Note: the PDK is modified. The flow below ran on IHP SG13G2 with a modified .lib file, in which the cells' delays, pin capacitances and power were randomly rescaled. The results are therefore not those of the original IHP SG13G2. The other PDK files (.lef, .gds, wire RC) are unchanged.

<file path="config.mk">
export PLATFORM = ihp-sg13g2
export DESIGN_NAME = rf_wb_arbiter
export DESIGN_NICKNAME = d
export VERILOG_FILES = /design/src/rtl/rf_wb_arbiter_pkg.sv /design/src/rtl/rf_wb_arbiter_scoreboard.sv /design/src/rtl/rf_wb_arbiter.sv
export SDC_FILE = /design/constraint.sdc
export NUM_CORES = 1
export LEC_CHECK = 0
export BUFFER_PORTS_ARGS = -buffer_cell sg13g2_buf_2
export CAP_MARGIN = 20
export CORE_ASPECT_RATIO = 1.75
export CORE_MARGIN = 20
export CORE_UTILIZATION = 50
export DETAILED_ROUTE_END_ITERATION = 10
export GPL_ROUTABILITY_DRIVEN = 0
export HOLD_SLACK_MARGIN = 0.08
export LIB_FILES = /design/modified/sg13g2_stdcell_typ_1p20V_25C.lib
export PLACE_DENSITY = 0.81
export SYNTH_ARGS = -nofsm -noshare
export SYNTH_HDL_FRONTEND = slang
export SYNTH_HIERARCHICAL = 1
export SYNTH_SLANG_ARGS = --single-unit
export TNS_END_PERCENT = 30
</file>
<file path="constraint.sdc">
create_clock -name clk -period 2 [get_ports clk]
set_clock_uncertainty 0.1 [all_clocks]
set_input_delay 0.4 -clock clk [delete_from_list [all_inputs] [get_ports clk]]
set_output_delay 0.4 -clock clk [all_outputs]
set_load 0.005 [all_outputs]
</file>
<file path="src/rtl/rf_wb_arbiter_pkg.sv">
// Shared constants and types for the register-file writeback arbiter.
package rf_wb_arbiter_pkg;

  localparam int unsigned REG_AW    = 5;
  localparam int unsigned NREG      = 32;
  localparam int unsigned STARVE_CW = 4;

  // Which requester owns the write port this cycle.
  typedef enum logic [1:0] {
    GNT_NONE = 2'd0,
    GNT_PIPE = 2'd1,
    GNT_MC   = 2'd2
  } gnt_e;

endpackage

</file>
<file path="src/rtl/rf_wb_arbiter_scoreboard.sv">
// Busy-register scoreboard: one bit per architectural register owed by the
// multi-cycle unit, with a three-port busy lookup for the decode stage.
module rf_scoreboard
  import rf_wb_arbiter_pkg::*;
(
  input  logic              clk,
  input  logic              rst,
  input  logic              set_en,
  input  logic [REG_AW-1:0] set_idx,
  input  logic              clr_en,
  input  logic [REG_AW-1:0] clr_idx,
  input  logic [REG_AW-1:0] q0_idx,
  input  logic [REG_AW-1:0] q1_idx,
  input  logic [REG_AW-1:0] q2_idx,
  output logic              busy
);

  logic [NREG-1:0] r_sb;
  logic [NREG-1:0] w_sb_d;

  // Next vector: clear first so a same-cycle set of the same bit wins.
  always_comb begin
    w_sb_d = r_sb;
    if (clr_en) w_sb_d[clr_idx] = 1'b0;
    if (set_en) w_sb_d[set_idx] = 1'b1;
    w_sb_d[0] = 1'b0;  // x0 is never owed
  end

  // Scoreboard state.
  always_ff @(posedge clk or posedge rst) begin
    if (rst) r_sb <= '0;
    else     r_sb <= w_sb_d;
  end

  // Bit 0 is held at zero, so register 0 always reads as not busy.
  always_comb busy = r_sb[q0_idx] | r_sb[q1_idx] | r_sb[q2_idx];

endmodule

</file>
<file path="src/rtl/rf_wb_arbiter.sv">
// Register-file write-port arbiter between the pipeline writeback stage and a
// multi-cycle unit, with starvation guard and busy-register scoreboard.
// Optional macro RF_WB_STATS_EN adds mc_block_cnt / force_cnt statistics.
module rf_wb_arbiter
  import rf_wb_arbiter_pkg::*;
#(
  parameter int unsigned Width     = 32,
  parameter int unsigned StarveMax = 4
) (
  input  logic              clk,
  input  logic              rst,
  input  logic              pipe_we,
  input  logic [REG_AW-1:0] pipe_a3,
  input  logic [Width-1:0]  pipe_wd,
  output logic              pipe_stall,
  input  logic              mc_valid,
  input  logic [REG_AW-1:0] mc_a3,
  input  logic [Width-1:0]  mc_wd,
  output logic              mc_ready,
  input  logic              iss_valid,
  input  logic              iss_mc,
  input  logic [REG_AW-1:0] iss_rd,
  input  logic [REG_AW-1:0] chk_rs1,
  input  logic [REG_AW-1:0] chk_rs2,
  input  logic [REG_AW-1:0] chk_rd,
  output logic              busy_hazard,
  output logic [REG_AW-1:0] a3,
  output logic              we3,
  output logic [Width-1:0]  wd3
`ifdef RF_WB_STATS_EN
  ,
  output logic [15:0]       mc_block_cnt,
  output logic [15:0]       force_cnt
`endif
);

  localparam logic [STARVE_CW-1:0] StarveLast = STARVE_CW'(StarveMax - 1);
  localparam logic [STARVE_CW-1:0] CntMax     = '1;

  logic [STARVE_CW-1:0] r_starve_cnt;
  logic                 r_force;
  gnt_e                 w_gnt;
  logic                 w_mc_hs;
  logic                 w_blocked;

  // Grant: pipeline normally wins; a pending force hands the port to mc.
  always_comb begin
    w_gnt = GNT_NONE;
    if (!rst) begin
      if (r_force && mc_valid) w_gnt = GNT_MC;
      else if (pipe_we)        w_gnt = GNT_PIPE;
      else if (mc_valid)       w_gnt = GNT_MC;
    end
  end

  // Write-port mux and handshake outputs; we3 suppressed for x0.
  always_comb begin
    a3  = '0;
    wd3 = '0;
    unique case (w_gnt)
      GNT_PIPE: begin a3 = pipe_a3; wd3 = pipe_wd; end
      GNT_MC:   begin a3 = mc_a3;   wd3 = mc_wd;   end
      default:  ;
    endcase
    we3        = (w_gnt != GNT_NONE) && (a3 != '0);
    mc_ready   = (w_gnt == GNT_MC);
    pipe_stall = !rst && r_force && mc_valid && pipe_we;
  end

  assign w_mc_hs   = mc_valid & mc_ready;
  assign w_blocked = mc_valid & ~mc_ready;

  // Starvation counter and registered force flag.
  always_ff @(posedge clk or posedge rst) begin
    if (rst) begin
      r_starve_cnt <= '0;
      r_force      <= 1'b0;
    end else if (w_mc_hs) begin
      r_starve_cnt <= '0;
      r_force      <= 1'b0;
    end else if (!mc_valid) begin
      r_starve_cnt <= '0;
    end else if (w_blocked) begin
      if (r_starve_cnt != CntMax) r_starve_cnt <= r_starve_cnt + 1'b1;
      if (r_starve_cnt >= StarveLast) r_force <= 1'b1;
    end
  end

  rf_scoreboard u_sb (
    .clk     (clk),
    .rst     (rst),
    .set_en  (iss_valid & iss_mc),
    .set_idx (iss_rd),
    .clr_en  (w_mc_hs),
    .clr_idx (mc_a3),
    .q0_idx  (chk_rs1),
    .q1_idx  (chk_rs2),
    .q2_idx  (chk_rd),
    .busy    (busy_hazard)
  );

  // Decode stalls on busy registers, so a granted pipeline write to one is a bug upstream.
  a_pipe_write_busy : assert property (@(posedge clk) disable iff (rst)
    !((w_gnt == GNT_PIPE) && (pipe_a3 != '0) && u_sb.r_sb[pipe_a3]));

`ifdef RF_WB_STATS_EN
  logic [15:0] r_mc_block_cnt;
  logic [15:0] r_force_cnt;

  // Saturating statistics counters.
  always_ff @(posedge clk or posedge rst) begin
    if (rst) begin
      r_mc_block_cnt <= '0;
      r_force_cnt    <= '0;
    end else begin
      if (w_blocked && r_mc_block_cnt != 16'hFFFF) r_mc_block_cnt <= r_mc_block_cnt + 16'd1;
      if (r_force && w_mc_hs && r_force_cnt != 16'hFFFF) r_force_cnt <= r_force_cnt + 16'd1;
    end
  end

  assign mc_block_cnt = r_mc_block_cnt;
  assign force_cnt    = r_force_cnt;
`endif

endmodule

</file>
<file path="ihp-sg13g2_excerpts/config.mk">
# From ihp-sg13g2/config.mk (excerpt)
# A value set with ?= is a default, which the design's own settings replace.
export DONT_USE_CELLS += \
sg13g2_lgcp_1 \
sg13g2_sighold \
sg13g2_slgcp_1 \
sg13g2_dfrbp_2
export IO_PLACER_V ?= Metal2
export IO_PLACER_H ?= Metal3
export MIN_ROUTING_LAYER    ?= Metal2
export MAX_ROUTING_LAYER    ?= Metal5
</file>
<file path="ihp-sg13g2_excerpts/tech.lef">
# From ihp-sg13g2/lef/sg13g2_tech.lef (excerpt)
LAYER Metal2
  TYPE ROUTING ;
  DIRECTION VERTICAL ;
  PITCH 0.48 ;
  WIDTH 0.20 ;
END Metal2
LAYER Metal3
  TYPE ROUTING ;
  DIRECTION HORIZONTAL ;
  PITCH 0.42 ;
  WIDTH 0.20 ;
END Metal3
LAYER Metal4
  TYPE ROUTING ;
  DIRECTION VERTICAL ;
  PITCH 0.48 ;
  WIDTH 0.20 ;
END Metal4
LAYER Metal5
  TYPE ROUTING ;
  DIRECTION HORIZONTAL ;
  PITCH 0.42 ;
  WIDTH 0.20 ;
END Metal5
# From ihp-sg13g2/lef/sg13g2_stdcell.lef (excerpt)
SITE CoreSite
  CLASS CORE ;
  SIZE 0.48 BY 3.78 ;
END CoreSite
</file>
<file path="ihp-sg13g2_excerpts/setRC.tcl">
# From ihp-sg13g2/setRC.tcl (excerpt)
# Resistance in kohm and capacitance in pF, per um of wire. Final timing uses extracted values instead.
set_layer_rc -layer Metal2 -resistance 2.53519E-03 -capacitance 1.69121E-04
set_layer_rc -layer Metal3 -resistance 1.54329E-03 -capacitance 1.82832E-04
set_layer_rc -layer Metal4 -resistance 6.31424E-04 -capacitance 1.66454E-04
set_layer_rc -layer Metal5 -resistance 6.84051E-04 -capacitance 8.57431E-05
set_wire_rc -signal -resistance 2.07259E-03 -capacitance 1.73072E-04
set_wire_rc -clock -resistance 2.48603E-03 -capacitance 1.44812E-04
</file>
<file path="ihp-sg13g2_excerpts/modified/cells.lib">
/* Modified .lib (not the original IHP SG13G2 values) */
/* Excerpt of the modified library that the flow read. It holds, for a selection of cell families,
   the type with the most total area after synthesis of run 1. Some cells of the worst setup path
   after layout of run 1 are included. Some of that path's arcs have their delay table, with only
   the index points near the path's slews and loads. The other tables are samples, cut to their
   first index points. Other cells, attributes and tables are omitted. */
/* /design/modified/sg13g2_stdcell_typ_1p20V_25C.lib (modified) */
library (sg13g2_stdcell_typ_1p20V_25C) {
  delay_model : table_lookup;
  capacitive_load_unit (1,pf);
  leakage_power_unit : "1pW";
  time_unit : "1ns";
  voltage_unit : "1V";
  nom_voltage : 1.2;
  power_lut_template (POWER_7x7ds1) {
    variable_1 : input_transition_time;
    variable_2 : total_output_net_capacitance;
  }
  lu_table_template (TIMING_DELAY_7x7ds1) {
    variable_1 : input_net_transition;
    variable_2 : total_output_net_capacitance;
  }
  power_lut_template (passive_POWER_7x1ds1) {
    variable_1 : input_transition_time;
  }
  cell (sg13g2_a22oi_1) {
    area : 10.8486;
    cell_leakage_power : 98.5941;
    pin (Y) {
      direction : "output";
      function : "!((A1*A2)+(B1*B2))";
      timing () {
        related_pin : "A1";
        timing_sense : negative_unate;
        timing_type : combinational;
        cell_rise (TIMING_DELAY_7x7ds1) {
          index_1 ("0.0186, 0.0966, 0.174");
          index_2 ("0.001, 0.0234, 0.039");
          values ( \
            "0.0400157, 0.137307, 0.204048", \
            "0.0607007, 0.161953, 0.228971", \
            "0.0730014, 0.182468, 0.250085" \
          );
        }
      }
    }
    pin (A1) {
      direction : "input";
      capacitance : 0.00356915;
    }
    pin (A2) {
      direction : "input";
      capacitance : 0.00356004;
    }
    pin (B1) {
      direction : "input";
      capacitance : 0.00349355;
    }
    pin (B2) {
      direction : "input";
      capacitance : 0.0034677;
    }
  }
  cell (sg13g2_and2_1) {
    area : 9.072;
    cell_leakage_power : 133.482;
    pin (X) {
      direction : "output";
      function : "(A*B)";
      timing () {
        related_pin : "A";
        timing_sense : positive_unate;
        timing_type : combinational;
        cell_rise (TIMING_DELAY_7x7ds1) {
          index_1 ("0.0186, 0.0966, 0.174");
          index_2 ("0.001, 0.0234, 0.039");
          values ( \
            "0.0596677, 0.121574, 0.160907", \
            "0.0886385, 0.151421, 0.190685", \
            "0.10765, 0.171176, 0.210643" \
          );
        }
      }
    }
    pin (A) {
      direction : "input";
      capacitance : 0.00241543;
    }
    pin (B) {
      direction : "input";
      capacitance : 0.00240931;
    }
  }
  cell (sg13g2_buf_16) {
    area : 45.36;
    cell_leakage_power : 1052.9;
    pin (X) {
      direction : "output";
      function : "A";
    }
    pin (A) {
      direction : "input";
      capacitance : 0.0230174;
    }
  }
  cell (sg13g2_buf_2) {
    area : 9.072;
    pin (X) {
      direction : "output";
      function : "A";
      timing () {
        related_pin : "A";
        timing_sense : positive_unate;
        timing_type : combinational;
        cell_fall (TIMING_DELAY_7x7ds1) {
          index_1 ("0.0186, 0.0966");
          index_2 ("0.001, 0.0468");
          values ( \
            "0.0476172, 0.095603", \
            "0.0759164, 0.124916" \
          );
        }
      }
    }
    pin (A) {
      direction : "input";
      capacitance : 0.003536;
    }
  }
  cell (sg13g2_dfrbpq_1) {
    area : 48.9888;
    cell_leakage_power : 377.782;
    pin (Q) {
      direction : "output";
      function : "IQ";
      timing () {
        related_pin : "CLK";
        timing_sense : non_unate;
        timing_type : rising_edge;
        cell_rise (TIMING_DELAY_7x7ds1) {
          index_1 ("0.0186, 0.0966, 0.174");
          index_2 ("0.001, 0.0234");
          values ( \
            "0.186011, 0.263652", \
            "0.230721, 0.309045", \
            "0.261267, 0.339448" \
          );
        }
      }
    }
    pin (CLK) {
      direction : "input";
      capacitance : 0.00299125;
      internal_power () {
        rise_power (passive_POWER_7x1ds1) {
          index_1 ("0.0186, 0.0966, 0.174");
          values ( \
            "0.0115991, 0.0111935, 0.0112212" \
          );
        }
      }
    }
    pin (D) {
      direction : "input";
      capacitance : 0.00153319;
    }
    pin (RESET_B) {
      direction : "input";
      capacitance : 0.00549359;
    }
    ff (IQ,IQN) {
      clear : "RESET_B'";
      clocked_on : "CLK";
      next_state : "D";
    }
  }
  cell (sg13g2_inv_1) {
    area : 5.4432;
    cell_leakage_power : 65.5233;
    pin (Y) {
      direction : "output";
      function : "!(A)";
      timing () {
        related_pin : "A";
        timing_sense : negative_unate;
        timing_type : combinational;
        cell_rise (TIMING_DELAY_7x7ds1) {
          index_1 ("0.0186, 0.0966");
          index_2 ("0.001, 0.0234, 0.039");
          values ( \
            "0.0187139, 0.0772562, 0.116605", \
            "0.0362484, 0.115915, 0.156831" \
          );
        }
      }
    }
    pin (A) {
      direction : "input";
      capacitance : 0.00364166;
    }
  }
  cell (sg13g2_mux2_1) {
    area : 18.144;
    pin (X) {
      direction : "output";
      function : "(!S*A0)+(S*A1)";
      timing () {
        related_pin : "A0";
        timing_sense : positive_unate;
        timing_type : combinational;
        cell_fall (TIMING_DELAY_7x7ds1) {
          index_1 ("0.0186, 0.0966");
          index_2 ("0.001, 0.0234, 0.039");
          values ( \
            "0.0670579, 0.118415, 0.144274", \
            "0.0888603, 0.14097, 0.166958" \
          );
        }
      }
    }
    pin (A0) {
      direction : "input";
      capacitance : 0.00266933;
    }
    pin (A1) {
      direction : "input";
      capacitance : 0.00276923;
    }
    pin (S) {
      direction : "input";
      capacitance : 0.0048483;
    }
  }
  cell (sg13g2_mux4_1) {
    area : 38.1024;
    cell_leakage_power : 399.879;
    pin (X) {
      direction : "output";
      function : "(A0*(!S0*!S1))+(A1*(S0*!S1))+(A2*(!S0*S1))+(A3*(S0*S1))";
      internal_power () {
        related_pin : "S1";
        rise_power (POWER_7x7ds1) {
          index_1 ("0.0186, 0.0966");
          index_2 ("0.001, 0.0234, 0.039");
          values ( \
            "0.010188, 0.0105979, 0.0106605", \
            "0.0105899, 0.0110864, 0.011119" \
          );
        }
      }
    }
    pin (A0) {
      direction : "input";
      capacitance : 0.0026711;
    }
    pin (A1) {
      direction : "input";
      capacitance : 0.00264935;
    }
    pin (A2) {
      direction : "input";
      capacitance : 0.00266981;
    }
    pin (A3) {
      direction : "input";
      capacitance : 0.0027291;
    }
    pin (S0) {
      direction : "input";
      capacitance : 0.00791883;
    }
    pin (S1) {
      direction : "input";
      capacitance : 0.00481733;
    }
  }
  cell (sg13g2_nand2_1) {
    area : 7.2576;
    cell_leakage_power : 62.5591;
    pin (Y) {
      direction : "output";
      function : "!(A*B)";
    }
    pin (A) {
      direction : "input";
      capacitance : 0.00279935;
    }
    pin (B) {
      direction : "input";
      capacitance : 0.00288878;
    }
  }
  cell (sg13g2_nand4_1) {
    area : 10.8864;
    pin (Y) {
      direction : "output";
      function : "!(A*B*C*D)";
      timing () {
        related_pin : "A";
        timing_sense : negative_unate;
        timing_type : combinational;
        cell_fall (TIMING_DELAY_7x7ds1) {
          index_1 ("0.0186, 0.0966, 0.174");
          index_2 ("0.001, 0.0234");
          values ( \
            "0.0468566, 0.193692", \
            "0.0682927, 0.220991", \
            "0.0833965, 0.248251" \
          );
        }
      }
    }
    pin (A) {
      direction : "input";
      capacitance : 0.0027849;
    }
    pin (B) {
      direction : "input";
      capacitance : 0.00292003;
    }
    pin (C) {
      direction : "input";
      capacitance : 0.0029382;
    }
    pin (D) {
      direction : "input";
      capacitance : 0.00290936;
    }
  }
  cell (sg13g2_nor2_1) {
    area : 7.2576;
    cell_leakage_power : 96.1913;
    pin (Y) {
      direction : "output";
      function : "!(A+B)";
      timing () {
        related_pin : "A";
        timing_sense : negative_unate;
        timing_type : combinational;
        cell_rise (TIMING_DELAY_7x7ds1) {
          index_1 ("0.0186, 0.0966");
          index_2 ("0.001, 0.0234");
          values ( \
            "0.0406895, 0.167729", \
            "0.0636423, 0.197919" \
          );
        }
      }
    }
    pin (A) {
      direction : "input";
      capacitance : 0.00334475;
    }
    pin (B) {
      direction : "input";
      capacitance : 0.00321097;
    }
  }
  cell (sg13g2_o21ai_1) {
    area : 9.072;
    cell_leakage_power : 107.644;
    pin (Y) {
      direction : "output";
      function : "!((A1+A2)*B1)";
      timing () {
        related_pin : "A1";
        timing_sense : negative_unate;
        timing_type : combinational;
        cell_rise (TIMING_DELAY_7x7ds1) {
          index_1 ("0.0186, 0.0966, 0.174");
          index_2 ("0.001, 0.0234, 0.039");
          values ( \
            "0.0594889, 0.199028, 0.294576", \
            "0.08486, 0.227868, 0.323668", \
            "0.101357, 0.252551, 0.348701" \
          );
        }
      }
      internal_power () {
        related_pin : "B1";
        rise_power (POWER_7x7ds1) {
          index_1 ("0.0186, 0.0966");
          index_2 ("0.001, 0.0234, 0.039");
          values ( \
            "0.0024166, 0.00314943, 0.00313855", \
            "0.00219775, 0.00281263, 0.00286824" \
          );
        }
      }
    }
    pin (A1) {
      direction : "input";
      capacitance : 0.003911;
    }
    pin (A2) {
      direction : "input";
      capacitance : 0.0038751;
    }
    pin (B1) {
      direction : "input";
      capacitance : 0.00372317;
    }
  }
  cell (sg13g2_or3_1) {
    area : 12.7008;
    cell_leakage_power : 124.361;
    pin (X) {
      direction : "output";
      function : "(A+B+C)";
    }
    pin (A) {
      direction : "input";
      capacitance : 0.00358004;
    }
    pin (B) {
      direction : "input";
      capacitance : 0.00348813;
    }
    pin (C) {
      direction : "input";
      capacitance : 0.00331625;
    }
  }
  cell (sg13g2_or4_1) {
    area : 14.5152;
    pin (X) {
      direction : "output";
      function : "(A+B+C+D)";
      timing () {
        related_pin : "B";
        timing_sense : positive_unate;
        timing_type : combinational;
        cell_fall (TIMING_DELAY_7x7ds1) {
          index_1 ("0.0186, 0.0966, 0.174");
          index_2 ("0.001, 0.0234");
          values ( \
            "0.117861, 0.174368", \
            "0.135103, 0.191712", \
            "0.147977, 0.204982" \
          );
        }
      }
    }
    pin (A) {
      direction : "input";
      capacitance : 0.00357123;
    }
    pin (B) {
      direction : "input";
      capacitance : 0.00344607;
    }
    pin (C) {
      direction : "input";
      capacitance : 0.00340086;
    }
    pin (D) {
      direction : "input";
      capacitance : 0.00328756;
    }
  }
}
</file>
Results with the modified .lib:
; Cells and area after synthesis of run 1, for the excerpt's cell types
[synth_cells_by_type]
columns = cell_type, count, area_um2
row1 = dfrbpq_1, 36, 1763.6
row2 = o21ai_1, 101, 916.3
row3 = mux4_1, 17, 647.7
row4 = nand2_1, 46, 333.8
row5 = inv_1, 46, 250.4
row6 = mux2_1, 13, 235.9
row7 = buf_16, 4, 181.4
row8 = nor2_1, 14, 101.6
row9 = nand4_1, 8, 87.1
row10 = and2_1, 8, 72.6
row11 = a22oi_1, 6, 65.1
row12 = buf_2, 3, 27.2
row13 = or3_1, 2, 25.4
row14 = or4_1, 1, 14.5
row15 = other types (19), 77, 825.6
row16 = total, 382, 5548.2

; Cell delays on the worst setup path of the routed design of run 1
; Loads are pin plus wire capacitance. Wire resistance can move a delay away from a plain table lookup.
[layout_path_start]
kind = in2out
input_arrival_ns = 0.4000
[layout_path_arcs]
columns = cell_type, arc, edge_in_out, input_wire_delay_ns, in_slew_ns, fanout, load_pF, cell_delay_ns, out_arrival_ns
row1 = buf_2, A->X, rise->rise, 0.0001, 0.0002, 7, 0.0462, 0.0902, 0.4903
row2 = buf_1, A->X, rise->rise, 0.0006, 0.0792, 4, 0.0475, 0.1624, 0.6534
row3 = mux4_1, S0->X, rise->fall, 0.0009, 0.1545, 1, 0.0070, 0.1897, 0.8440
row4 = mux2_1, A0->X, fall->fall, 0.0001, 0.0346, 1, 0.0035, 0.0773, 0.9214
row5 = nand3_1, C->Y, fall->rise, 0.0000, 0.0250, 1, 0.0043, 0.0358, 0.9572
row6 = nand4_1, A->Y, rise->fall, 0.0000, 0.0320, 1, 0.0046, 0.0740, 1.0312
row7 = or4_1, B->X, fall->fall, 0.0000, 0.0714, 1, 0.0047, 0.1389, 1.1701
row8 = buf_2, A->X, fall->fall, 0.0000, 0.0302, 1, 0.0086, 0.0598, 1.2299
[layout_capture]
arrival_ns = 1.2300
required_ns = 1.5000
setup_slack_ns = 0.2700

Results with the modified .lib:
==> flow_summary_export.csv, run 1 <==
group,metric,value,unit
route,drt-total-wl,15.57,mm
clocking,cts_resized,0,
final_layout,finish.utilization,63.30,%
worst_setup_path,rr_worst_depth,8,
clocking,cts_buffers,9,
grt,grt_max_degree,9,
synth,ys_types,33,
worst_setup_path,cp.depth,8,
floorplanning,rows,36,
synth,yosys_warnings,4,
sta,fmax,578.0,MHz
sta,period_minus_slack,1.730,ns
synth,synth-compound-area-share,19.42,%
synth,ys_seq_elements,36,
synth,synth_comb_area_leader,"simple AND/OR/NAND/NOR gates",
synth,syn_inst,382,
route,viasPerCell,6.430,
clocking,postCtsHoldBufs,0,
clocking,clk_latency,0.18,ns
route,first_iter_violations,221,
clocking,clkTransAtPathRegs,0.03,ns
synth,syn_area_per_cell,14.52,um2
sta,fin_crit_sh,86.50,%
synth,synth_common_cells,"o21ai_1 (101), inv_1 (46), nand2_1 (46), dfrbpq_1 (36), mux4_1 (17)",
power_and_ir_drop,finalPower,2.198,mW
sta,tightest_slew,0.3843,ns
floorplanning,taps,0,
floorplanning,die_w,119.6,um
grt,grt_pass1_vias,3158,
route,first_pass_iters,4,
worst_setup_path,cp_top_family,"buffers and inverters",
placed_design,dp_hpwl,13.41,mm
worst_setup_path,crit_path_cell_trace,"buf_2, buf_1, mux4_1, mux2_1, nand3_1, nand4_1, or4_1, buf_2",
synth,synth_nets,482,
floorplanning,dieArea,0.02146,mm2
worst_hold_path,hp-class,"flop to flop",
worst_setup_path,r2r_slack,0.48,ns
run_status,outcome,"completed",
worst_setup_path,path_buf_inv,3,
synth,synth_mux_area_share,15.93,%
clocking,cts.sinks,36,
final_layout,fin_nets,640,
grt,grt_remaining_overflow,0,
worst_setup_path,crit_top_cell,"buf_2",
clocking,htree_levels,3,
sta,hold_viol,0,
clocking,postCtsSetupRepairBufs,0,
route,antenna_left,0,
worst_setup_path,crit_type,"input pin to output port",
synth,synth_top_area_share,31.79,%
clocking,clk_path_buf_depth,2,
synth,synthFlopType,"dfrbpq_1",
power_and_ir_drop,powerDensity,322.1,mW/mm2
floorplanning,die_y,179.4,um
clocking,cts_tree,"done",
route,vias,3485,
worst_setup_path,end_kind,"output port",
worst_setup_path,cp_max_fo,7,
final_layout,drive_above_1_share,29.15,%
power_and_ir_drop,max-vdd-ir-drop,0.003028,V
floorplanning,core_area,0.01078,mm2
sta,drv_fanout,0,
sta,setup-violations-final,0,
synth,synth_most_common_cell,"o21ai_1",
route,avgRoutedWirePerCell,28.72,um
sta,rsz0062_at_grt,"no",
worst_setup_path,worst_ep_arrival_time,1.23,ns
final_layout,fillers,592,
final_layout,diodes,0,
synth,syn_area,0.005548,mm2
synth,synth_simple_gate_area_share,22.40,%
grt,antenna_found_initial,0,
sta,slew_violations,0,
grt,grt_pass1_wl,23.10,mm
synth,synthTopCellsByArea,"dfrbpq_1 (32%), o21ai_1 (17%), mux4_1 (12%)",
worst_setup_path,slowest_delay,0.19,ns
clocking,root_buffer,"buf_4",
sta,fin_setup_tns,0,ns
synth,synthXorXnorAreaFrac,0,%
route,drc_errors,0,
worst_setup_path,worstPathRequired,1.50,ns
floorplanning,initial_core_util,51.48,%
power_and_ir_drop,p_leak,224.3,nW
synth,synth_top_cell_by_area,"dfrbpq_1",
synth,seq_area_frac_synth,31.79,%
final_layout,area_growth,22.96,%
floorplanning,io_pins,141,
placed_design,io_buffer_count,140,
flow_run,cap_violations,0,
grt,track_usage,10.07,%
sta,max_slew_margin,84.68,%
worst_setup_path,start_kind,"input pin",
worst_hold_path,holdPathStages,2,
worst_setup_path,slowest_stage,"mux4_1",
power by group:
part	internal (mW)	switching, mW	total, mW
combinational	0.311	0.249	0.560
clock	0.163	0.180	0.343
sequential	1.20	0.0950	1.29
per-stage QoR:
| step | setup WS (ns) | hold WS, ns | instance area (um2) | std cells |
|---|---|---|---|---|
| finish | 0.2700 | 0.2468 | 6822 | 542 |
| global route | 0.2281 | 0.2654 | 6822 | 542 |
| CTS | 0.2711 | 0.2490 | 6822 | 542 |
| detailed placement | 0.2724 | 0.2377 | 6662 | 529 |
| global placement | 0.3011 | 0.2292 | 6662 | 529 |
| floorplan | 0.5296 | 0.2142 | 5548 | 382 |
cells in the final DEF, fill, tap and decap left out, types with 9 or more instances in the layout:
cell type	count
nand3b_1	10
buf_1	27
nand2b_1	10
nor2b_1	11
dfrbpq_1	36
o21ai_1	101
nand3_1	12
mux2_1	13
buf_2	140
nor2_1	14
mux4_1	17
nand2_1	46
buf_4	9
inv_1	46
cells by family after synthesis:
logic type / after synthesis
buffers and inverters: 63
flip-flops: 36
AO/OA/AOI/OAI: 116
multiplexers: 30
AND/OR/NAND/NOR: 137
flip-flops by register name, indices dropped and copies added (netlist names):
| signal | count |
|---|---|
| u_sb/r_sb | 31 |
| r_starve_cnt | 4 |
| r_force | 1 |
worst paths after layout:
path,endpoint,startpoint
worst max-delay path,busy_hazard,chk_rs2[0]
worst min-delay path,r_force$_DFFE_PP0P_,r_force$_DFFE_PP0P_
worst max register to register,u_sb/r_sb[18]$_DFF_PP0_,r_force$_DFFE_PP0P_
worst min register to register,r_force$_DFFE_PP0P_,r_force$_DFFE_PP0P_
max in group asynchronous,u_sb/r_sb[18]$_DFF_PP0_,rst
min in group asynchronous,r_starve_cnt[2]$_DFFE_PP0P_,rst
tightest hold or removal path: cells and delay by family, from the launching register on:
kind            cells  cell delay [ns]
compound gates      2             0.07
flops               1             0.24
per-layer routing:
layer | routed length (um) | part of all wire [%] | vias up | global-route usage [%]
Metal3 | 6265 | 40 | 162 | 13.30
Metal1 | - | - | 1704 | -
Metal5 | 6 | 0.039 | - | 0
Metal4 | 813 | 5.2 | 2 | 0
Metal2 | 8483 | 54 | 1617 | 29.09
area by class of cell:
| class | instances | area [um2] | area share (%) |
|---|---|---|---|
| clock buffers | 13 | 159.7 | 2.340 |
| inverters | 47 | 257.6 | 3.777 |
| multi-input cells | 283 | 3204 | 46.97 |
| flip-flops and latches | 36 | 1764 | 25.85 |
| repair buffers | 163 | 1437 | 21.06 |
No activity file was read; power rests on OpenSTA's default activity.
==> run 2: changes to the inputs <==
Settings changed: ABC_AREA set to 1, PLACE_DENSITY 0.81 to 0.8.
Results with the modified .lib:
==> run 2 against run 1 <==
Synthesized cell count rose by 34%; utilization rose by 0.38 points; combinational power fell by 3%; worst hold slack got worse by 0.0095 ns; sequential cell count did not move; global-route usage rose by 0.44 points; count of clock-buffer cells in the layout did not move.
==> flow_summary_export.csv, run 2 <==
group,metric,value,unit
placed_design,io_buffer_count,140,
final_layout,fin_nets,766,
route,vias,4029,
route,wl_metal3,7.167,mm
sta,fin_setup_tns,0,ns
clocking,cts_buffers,9,
synth,seq_area_frac_synth,30.25,%
grt,grtUsagemetal4,0.5616,%
final_layout,diodes,0,
synth,synth_most_common_cell,"o21ai_1",
clocking,root_buffer,"buf_8",
synth,synth_top_cell_by_area,"dfrbpq_1",
sta,max_slew_margin,84.44,%
final_layout,area_growth,23.93,%
synth,synthFlopType,"dfrbpq_1",
final_layout,ff_latch_area,0.001764,mm2
floorplanning,die_y,182.8,um
worst_setup_path,worstPathRequired,1.50,ns
sta,fin_crit_sh,82.94,%
final_layout,fillers,642,
worst_hold_path,hp-class,"flop to flop",
route,drt-total-wl,16.71,mm
floorplanning,core_area,0.01135,mm2
synth,synthTopCellsByArea,"dfrbpq_1 (30%), o21ai_1 (19%), nand2_1 (9.7%)",
route,wl_metal2,7.844,mm
clocking,cts_resized,0,
placed_design,dpl_cell_area,0.006984,mm2
final_layout,drive_above_1_share,29.94,%
worst_setup_path,end_kind,"output port",
grt,grt_remaining_overflow,0,
power_and_ir_drop,powerDensity,327.7,mW/mm2
route,viasPerCell,6.031,
final_layout,layout_common_cells,"buf_2 (142), o21ai_1 (121), inv_1 (81)",
clocking,postCtsSetupRepairBufs,0,
sta,fmax,602.8,MHz
floorplanning,io_pins,141,
final_layout,finish.utilization,63.68,%
final_layout,biggestRegsByFlops,"u_sb/r_sb (31), r_starve_cnt (4), r_force (1)",
sta,period_minus_slack,1.659,ns
floorplanning,initial_core_util,51.38,%
grt,grt_max_degree,9,
sta,tightest_slew,0.3900,ns
floorplanning,rows,37,
grt,grt_pass1_vias,3708,
synth,syn_area_per_cell,11.43,um2
final_layout,final_cell_count_no_fill,668,
worst_setup_path,worst_ep_arrival_time,1.16,ns
route,metal4_length,1.694,mm
grt,grt_use_metal3,15.36,%
sta,holdWs,0.2373,ns
sta,hold_viol,0,
final_layout,multiInputGateArea,0.003226,mm2
synth,synth_nets,610,
clocking,htree_levels,3,
synth,synth_top_area_share,30.25,%
flow_run,cap_violations,0,
clocking,cts_tree,"done",
synth,yosys_warnings,4,
route,drc_errors,0,
final_layout,largest-register,"u_sb/r_sb",
grt,track_usage,10.52,%
worst_setup_path,start_kind,"input pin",
worst_setup_path,crit_start,"mc_valid",
sta,slew_violations,0,
clocking,postCtsHoldBufs,0,
route,avgRoutedWirePerCell,25.01,um
floorplanning,dieArea,0.02224,mm2
route,first_iter_violations,284,
sta,rsz0062_at_grt,"no",
synth,synth_common_cells,"o21ai_1 (121), inv_1 (81), nand2_1 (78), a21oi_1 (61), nand3_1 (50)",
grt,antenna_found_initial,0,
synth,syn_area,0.005830,mm2
final_layout,final_area,0.007225,mm2
synth,ys_seq_elements,36,
floorplanning,taps,0,
grt,grt_busiest_layer,"Metal2",
run_status,outcome,"completed",
power_and_ir_drop,max-vdd-ir-drop,0.004356,V
clocking,clk_path_buf_depth,2,
sta,drv_fanout,0,
worst_setup_path,cp_max_fo,7,
synth,ys_types,22,
worst_setup_path,crit_type,"input pin to output port",
clocking,clk_latency,0.14,ns
route,first_pass_iters,4,
floorplanning,die_w,121.6,um
sta,setup-violations-final,0,
worst_hold_path,hp-start,"r_starve_cnt[0]$_DFFE_PP0P_",
placed_design,dp_hpwl,14.53,mm
clocking,clkTransAtPathRegs,0.02,ns
placed_design,dpl.cell_count,655,
clocking,cts.sinks,36,
final_layout,final_common_cell,"buf_2",
final_layout,largest_reg_flops,31,
worst_setup_path,r2r-start,"r_force$_DFFE_PP0P_",
route,antenna_left,0,
power_and_ir_drop,p_leak,233.2,nW
synth,syn_inst,510,
grt,grt_pass1_wl,25.44,mm
grt,gr-usage-metal2,27.39,%
-- run 2: cell count changes after synthesis, sizes merged, moves of 9 or more --
| cell | previous run | this run |
|---|---|---|
| nand2 | 48 | 112 |
| mux4 | 17 | 0 |
| nand2b | 12 | 3 |
| inv | 47 | 90 |
| nor2b | 12 | 0 |
| o21ai | 101 | 121 |
| nand3b | 10 | 0 |
| mux2 | 13 | 1 |
| nand3 | 12 | 50 |
| a21oi | 6 | 63 |
-- run 2: where the power goes --
part | switching [mW] | internal [mW]
clock network | 0.215 | 0.307
registers | 0.0947 | 1.21
logic | 0.318 | 0.223
-- run 2: metal layers --
| metal | part of all wire, % | up-vias |
|---|---|---|
| Metal5 | 0 | - |
| Metal4 | 10 | 0 |
| Metal3 | 43 | 231 |
| Metal1 | - | 2015 |
| Metal2 | 47 | 1783 |
-- run 2: critical path, cell delays in order --
cell and delay [ns]:
buf_2 0.06, inv_4 0.03, nor2_2 0.08, nand2_1 0.16, buf_2 0.11, buf_1 0.12
o21ai_1 0.12, buf_2 0.09
-- run 2: area by class of cell --
type	instances	share of cell area, %
Sequential cell	36	24.41
Inverter	90	7.157
Clock buffer	13	3.340
Timing Repair Buffer	168	20.44
Multi-Input combinational cell	361	44.65
-- run 2: final timing paths --
| check | endpoint | slack, ns | depth (start not counted) |
|---|---|---|---|
| max | wd3[3] | 0.34 | 8 |
| min | r_starve_cnt[0]$_DFFE_PP0P_ | 0.24 | 1 |
| max reg2reg | u_sb/r_sb[3]$_DFF_PP0_ | 0.61 | 7 |
| min reg2reg | r_starve_cnt[0]$_DFFE_PP0P_ | 0.24 | 1 |
| max in group asynchronous | u_sb/r_sb[11]$_DFF_PP0_ | 0.87 | 4 |
| min in group asynchronous | r_force$_DFFE_PP0P_ | 0.50 | 2 |
-- run 2: kinds of logic after synthesis --
kind of cell / Yosys count / synth area share (%)
AO/OA/AOI/OAI: 185 / 29.04
AND/OR/NAND/NOR: 174 / 25.71
buffers and inverters: 113 / 14.41
flip-flops: 36 / 30.25
XOR/XNOR: 1 / 0.2490
multiplexers: 1 / 0.3424
-- run 2: stage by stage --
stage | power, mW | worst slack [ns]
after CTS | 2.370 | 0.3403
after global routing | 2.483 | 0.2456
after global placement | 1.828 | 0.3601
final | 2.368 | 0.3411
after floorplan | 1.622 | 0.6857
after detailed placement | 1.844 | 0.3423
==> run 3: changes to the inputs <==
Settings changed: ABC_AREA 1 to 0, CORE_UTILIZATION 50 to 46, PLACE_DENSITY 0.8 to 0.78.
Clock period 2 ns to 1.4 ns, I/O delays scaled along.
Results with the modified .lib:
==> run 3 against run 2 <==
Power is 44% higher; sequential share of layout area grew 0.49 points; via count fell by 14%; sequential power grew 41%; die area is 2.5% higher; largest power group unchanged.
==> flow_summary_export.csv, run 3 (same netlist as run 1, synthesis figures left out) <==
group,metric,value,unit
floorplanning,dieArea,0.02279,mm2
sta,fin_crit_sh,97.23,%
route,avgRoutedWirePerCell,27.76,um
clocking,clk_latency,0.14,ns
worst_setup_path,cp_max_fo,6,
route,antenna_left,0,
route,vias,3476,
floorplanning,initial_core_util,48.05,%
grt,grt_max_degree,9,
final_layout,biggestRegsByFlops,"u_sb/r_sb (31), r_starve_cnt (4), r_force (1)",
final_layout,finish.utilization,61.52,%
floorplanning,io_pins,141,
final_layout,multiInputGateArea,0.003211,mm2
power_and_ir_drop,p_comb_share,24.0,%
floorplanning,core_area,0.01155,mm2
grt,grt_pass1_wl,22.71,mm
sta,hold_viol,0,
sta,setup-violations-final,0,
sta,period_minus_slack,1.361,ns
floorplanning,rows,37,
worst_setup_path,crit_start,"chk_rd[1]",
sta,rsz0062_at_grt,"no",
worst_hold_path,hp-start,"mc_valid",
clocking,cts_buffers,9,
power_and_ir_drop,powerDensity,480.2,mW/mm2
grt,track_usage,9.153,%
floorplanning,die_y,185.3,um
sta,drv_fanout,0,
floorplanning,die_w,123.0,um
final_layout,largest_reg_flops,31,
final_layout,layout_common_cells,"buf_2 (154), o21ai_1 (101), inv_1 (46), nand2_1 (46), dfrbpq_1 (33)",
final_layout,fin_nets,652,
power_and_ir_drop,switching_share,23.12,%
final_layout,diodes,0,
power_and_ir_drop,finalPower,3.411,mW
worst_setup_path,crit_type,"input pin to output port",
power_and_ir_drop,p_leak,258.0,nW
route,first_iter_violations,254,
final_layout,ff_latch_area,0.001769,mm2
worst_setup_path,worstPathRequired,1.02,ns
final_layout,final_common_cell,"buf_2",
power_and_ir_drop,max-vdd-ir-drop,0.002649,V
grt,grt_remaining_overflow,0,
power_and_ir_drop,p_sw,0.7888,mW
flow_run,cap_violations,0,
grt,antenna_found_initial,0,
clocking,clk_path_buf_depth,2,
sta,tightest_slew,0.2632,ns
sta,slew_violations,0,
power_and_ir_drop,seq_power_share,54.4,%
run_status,outcome,"completed",
placed_design,dpl.cell_count,538,
power_and_ir_drop,pwr-share-clk,21.6,%
route,first_pass_iters,4,
placed_design,dp_hpwl,13.03,mm
clocking,cts.sinks,36,
clocking,clkTransAtPathRegs,0.02,ns
placed_design,io_buffer_count,140,
power_and_ir_drop,p_int,2.622,mW
final_layout,final_cell_count_no_fill,554,
worst_setup_path,r2r-start,"r_force$_DFFE_PP0P_",
final_layout,area_growth,28.02,%
clocking,root_buffer,"buf_8",
worst_setup_path,worst_ep_arrival_time,0.98,ns
worst_setup_path,end_kind,"output port",
sta,fin_setup_tns,0,ns
clocking,cts_tree,"done",
sta,fmax,734.7,MHz
clocking,postCtsHoldBufs,0,
worst_setup_path,start_kind,"input pin",
final_layout,largest-register,"u_sb/r_sb",
final_layout,drive_above_1_share,33.39,%
route,viasPerCell,6.274,
clocking,htree_levels,3,
worst_hold_path,hp-class,"input pin to flop",
route,drt-total-wl,15.38,mm
grt,grt_pass1_vias,3288,
floorplanning,taps,0,
sta,max_slew_margin,89.50,%
route,drc_errors,0,
final_layout,fillers,609,
==> run 3: cell count changes in the layout (fill, tap and decap cells not counted), sizes merged, moves of 10 or more <==
cell    change
nand2      -64
nor2b      +12
nand3      -38
a21oi      -57
o21ai      -20
nand3b     +10
mux2       +12
mux4       +17
inv        -43
==> run 3: cell type report <==
cell class	count	share of cell area (%)
Clock buffer	13	3.397
Inverter	47	3.627
Multi-Input combinational cell	283	45.21
Sequential cell	36	24.90
Timing Repair Buffer	175	22.86
==> run 3: path summary, 6_finish.rpt <==
path	cells after the start	to	slack (ns)
max	7	busy_hazard	0.04
min	3	r_force$_DFFE_PP0P_	0.24
max reg2reg	9	u_sb/r_sb[30]$_DFF_PP0_	0.15
min reg2reg	2	u_sb/r_sb[28]$_DFF_PP0_	0.26
max in group asynchronous	4	u_sb/r_sb[20]$_DFF_PP0_	0.54
min in group asynchronous	3	r_force$_DFFE_PP0P_	0.44
==> run 3: layer usage <==
layer | global-route usage, % | wire, um | up-vias
Metal4 | 0.1474 | 1120 | 2
Metal3 | 14.11 | 7083 | 190
Metal2 | 23.69 | 7175 | 1557
Metal1 | - | - | 1727
Metal5 | 0 | 0 | -
==> run 3: worst max-delay path, cell delays in order <==
cell and delay, ns:
buf_2 0.08, buf_1 0.12, nand2b_2 0.09, nand4_1 0.11
and4_1 0.10, or4_1 0.13, buf_2 0.06
==> run 3: power by group through the flow <==
stage	combinational, mW	clock [mW]	sequential, mW
detailed placement	0.796	0	1.86
global placement	0.776	0	1.85
CTS	0.802	0.747	1.85
floorplan	0.548	0	1.81
finish	0.820	0.736	1.85
global route	0.882	0.783	1.87
==> run 3: repair_timing <==
action                                  4_1_cts  5_1_grt
gates resized for setup                       1       19
endpoints found under the setup margin        1       32
pin swaps                                     0        3
setup buffers                                 0        3
==> run 3: through the flow <==
step	worst slack (ns)	cell area (um2)	hold slack (ns)
floorplan	0.04963	5548	0.2142
global placement	-0.006695	6770	0.2441
detailed placement	-0.006903	6770	0.2521
CTS	0.002291	7018	0.2247
global route	0.0005748	7103	0.2285
finish	0.03883	7103	0.2404
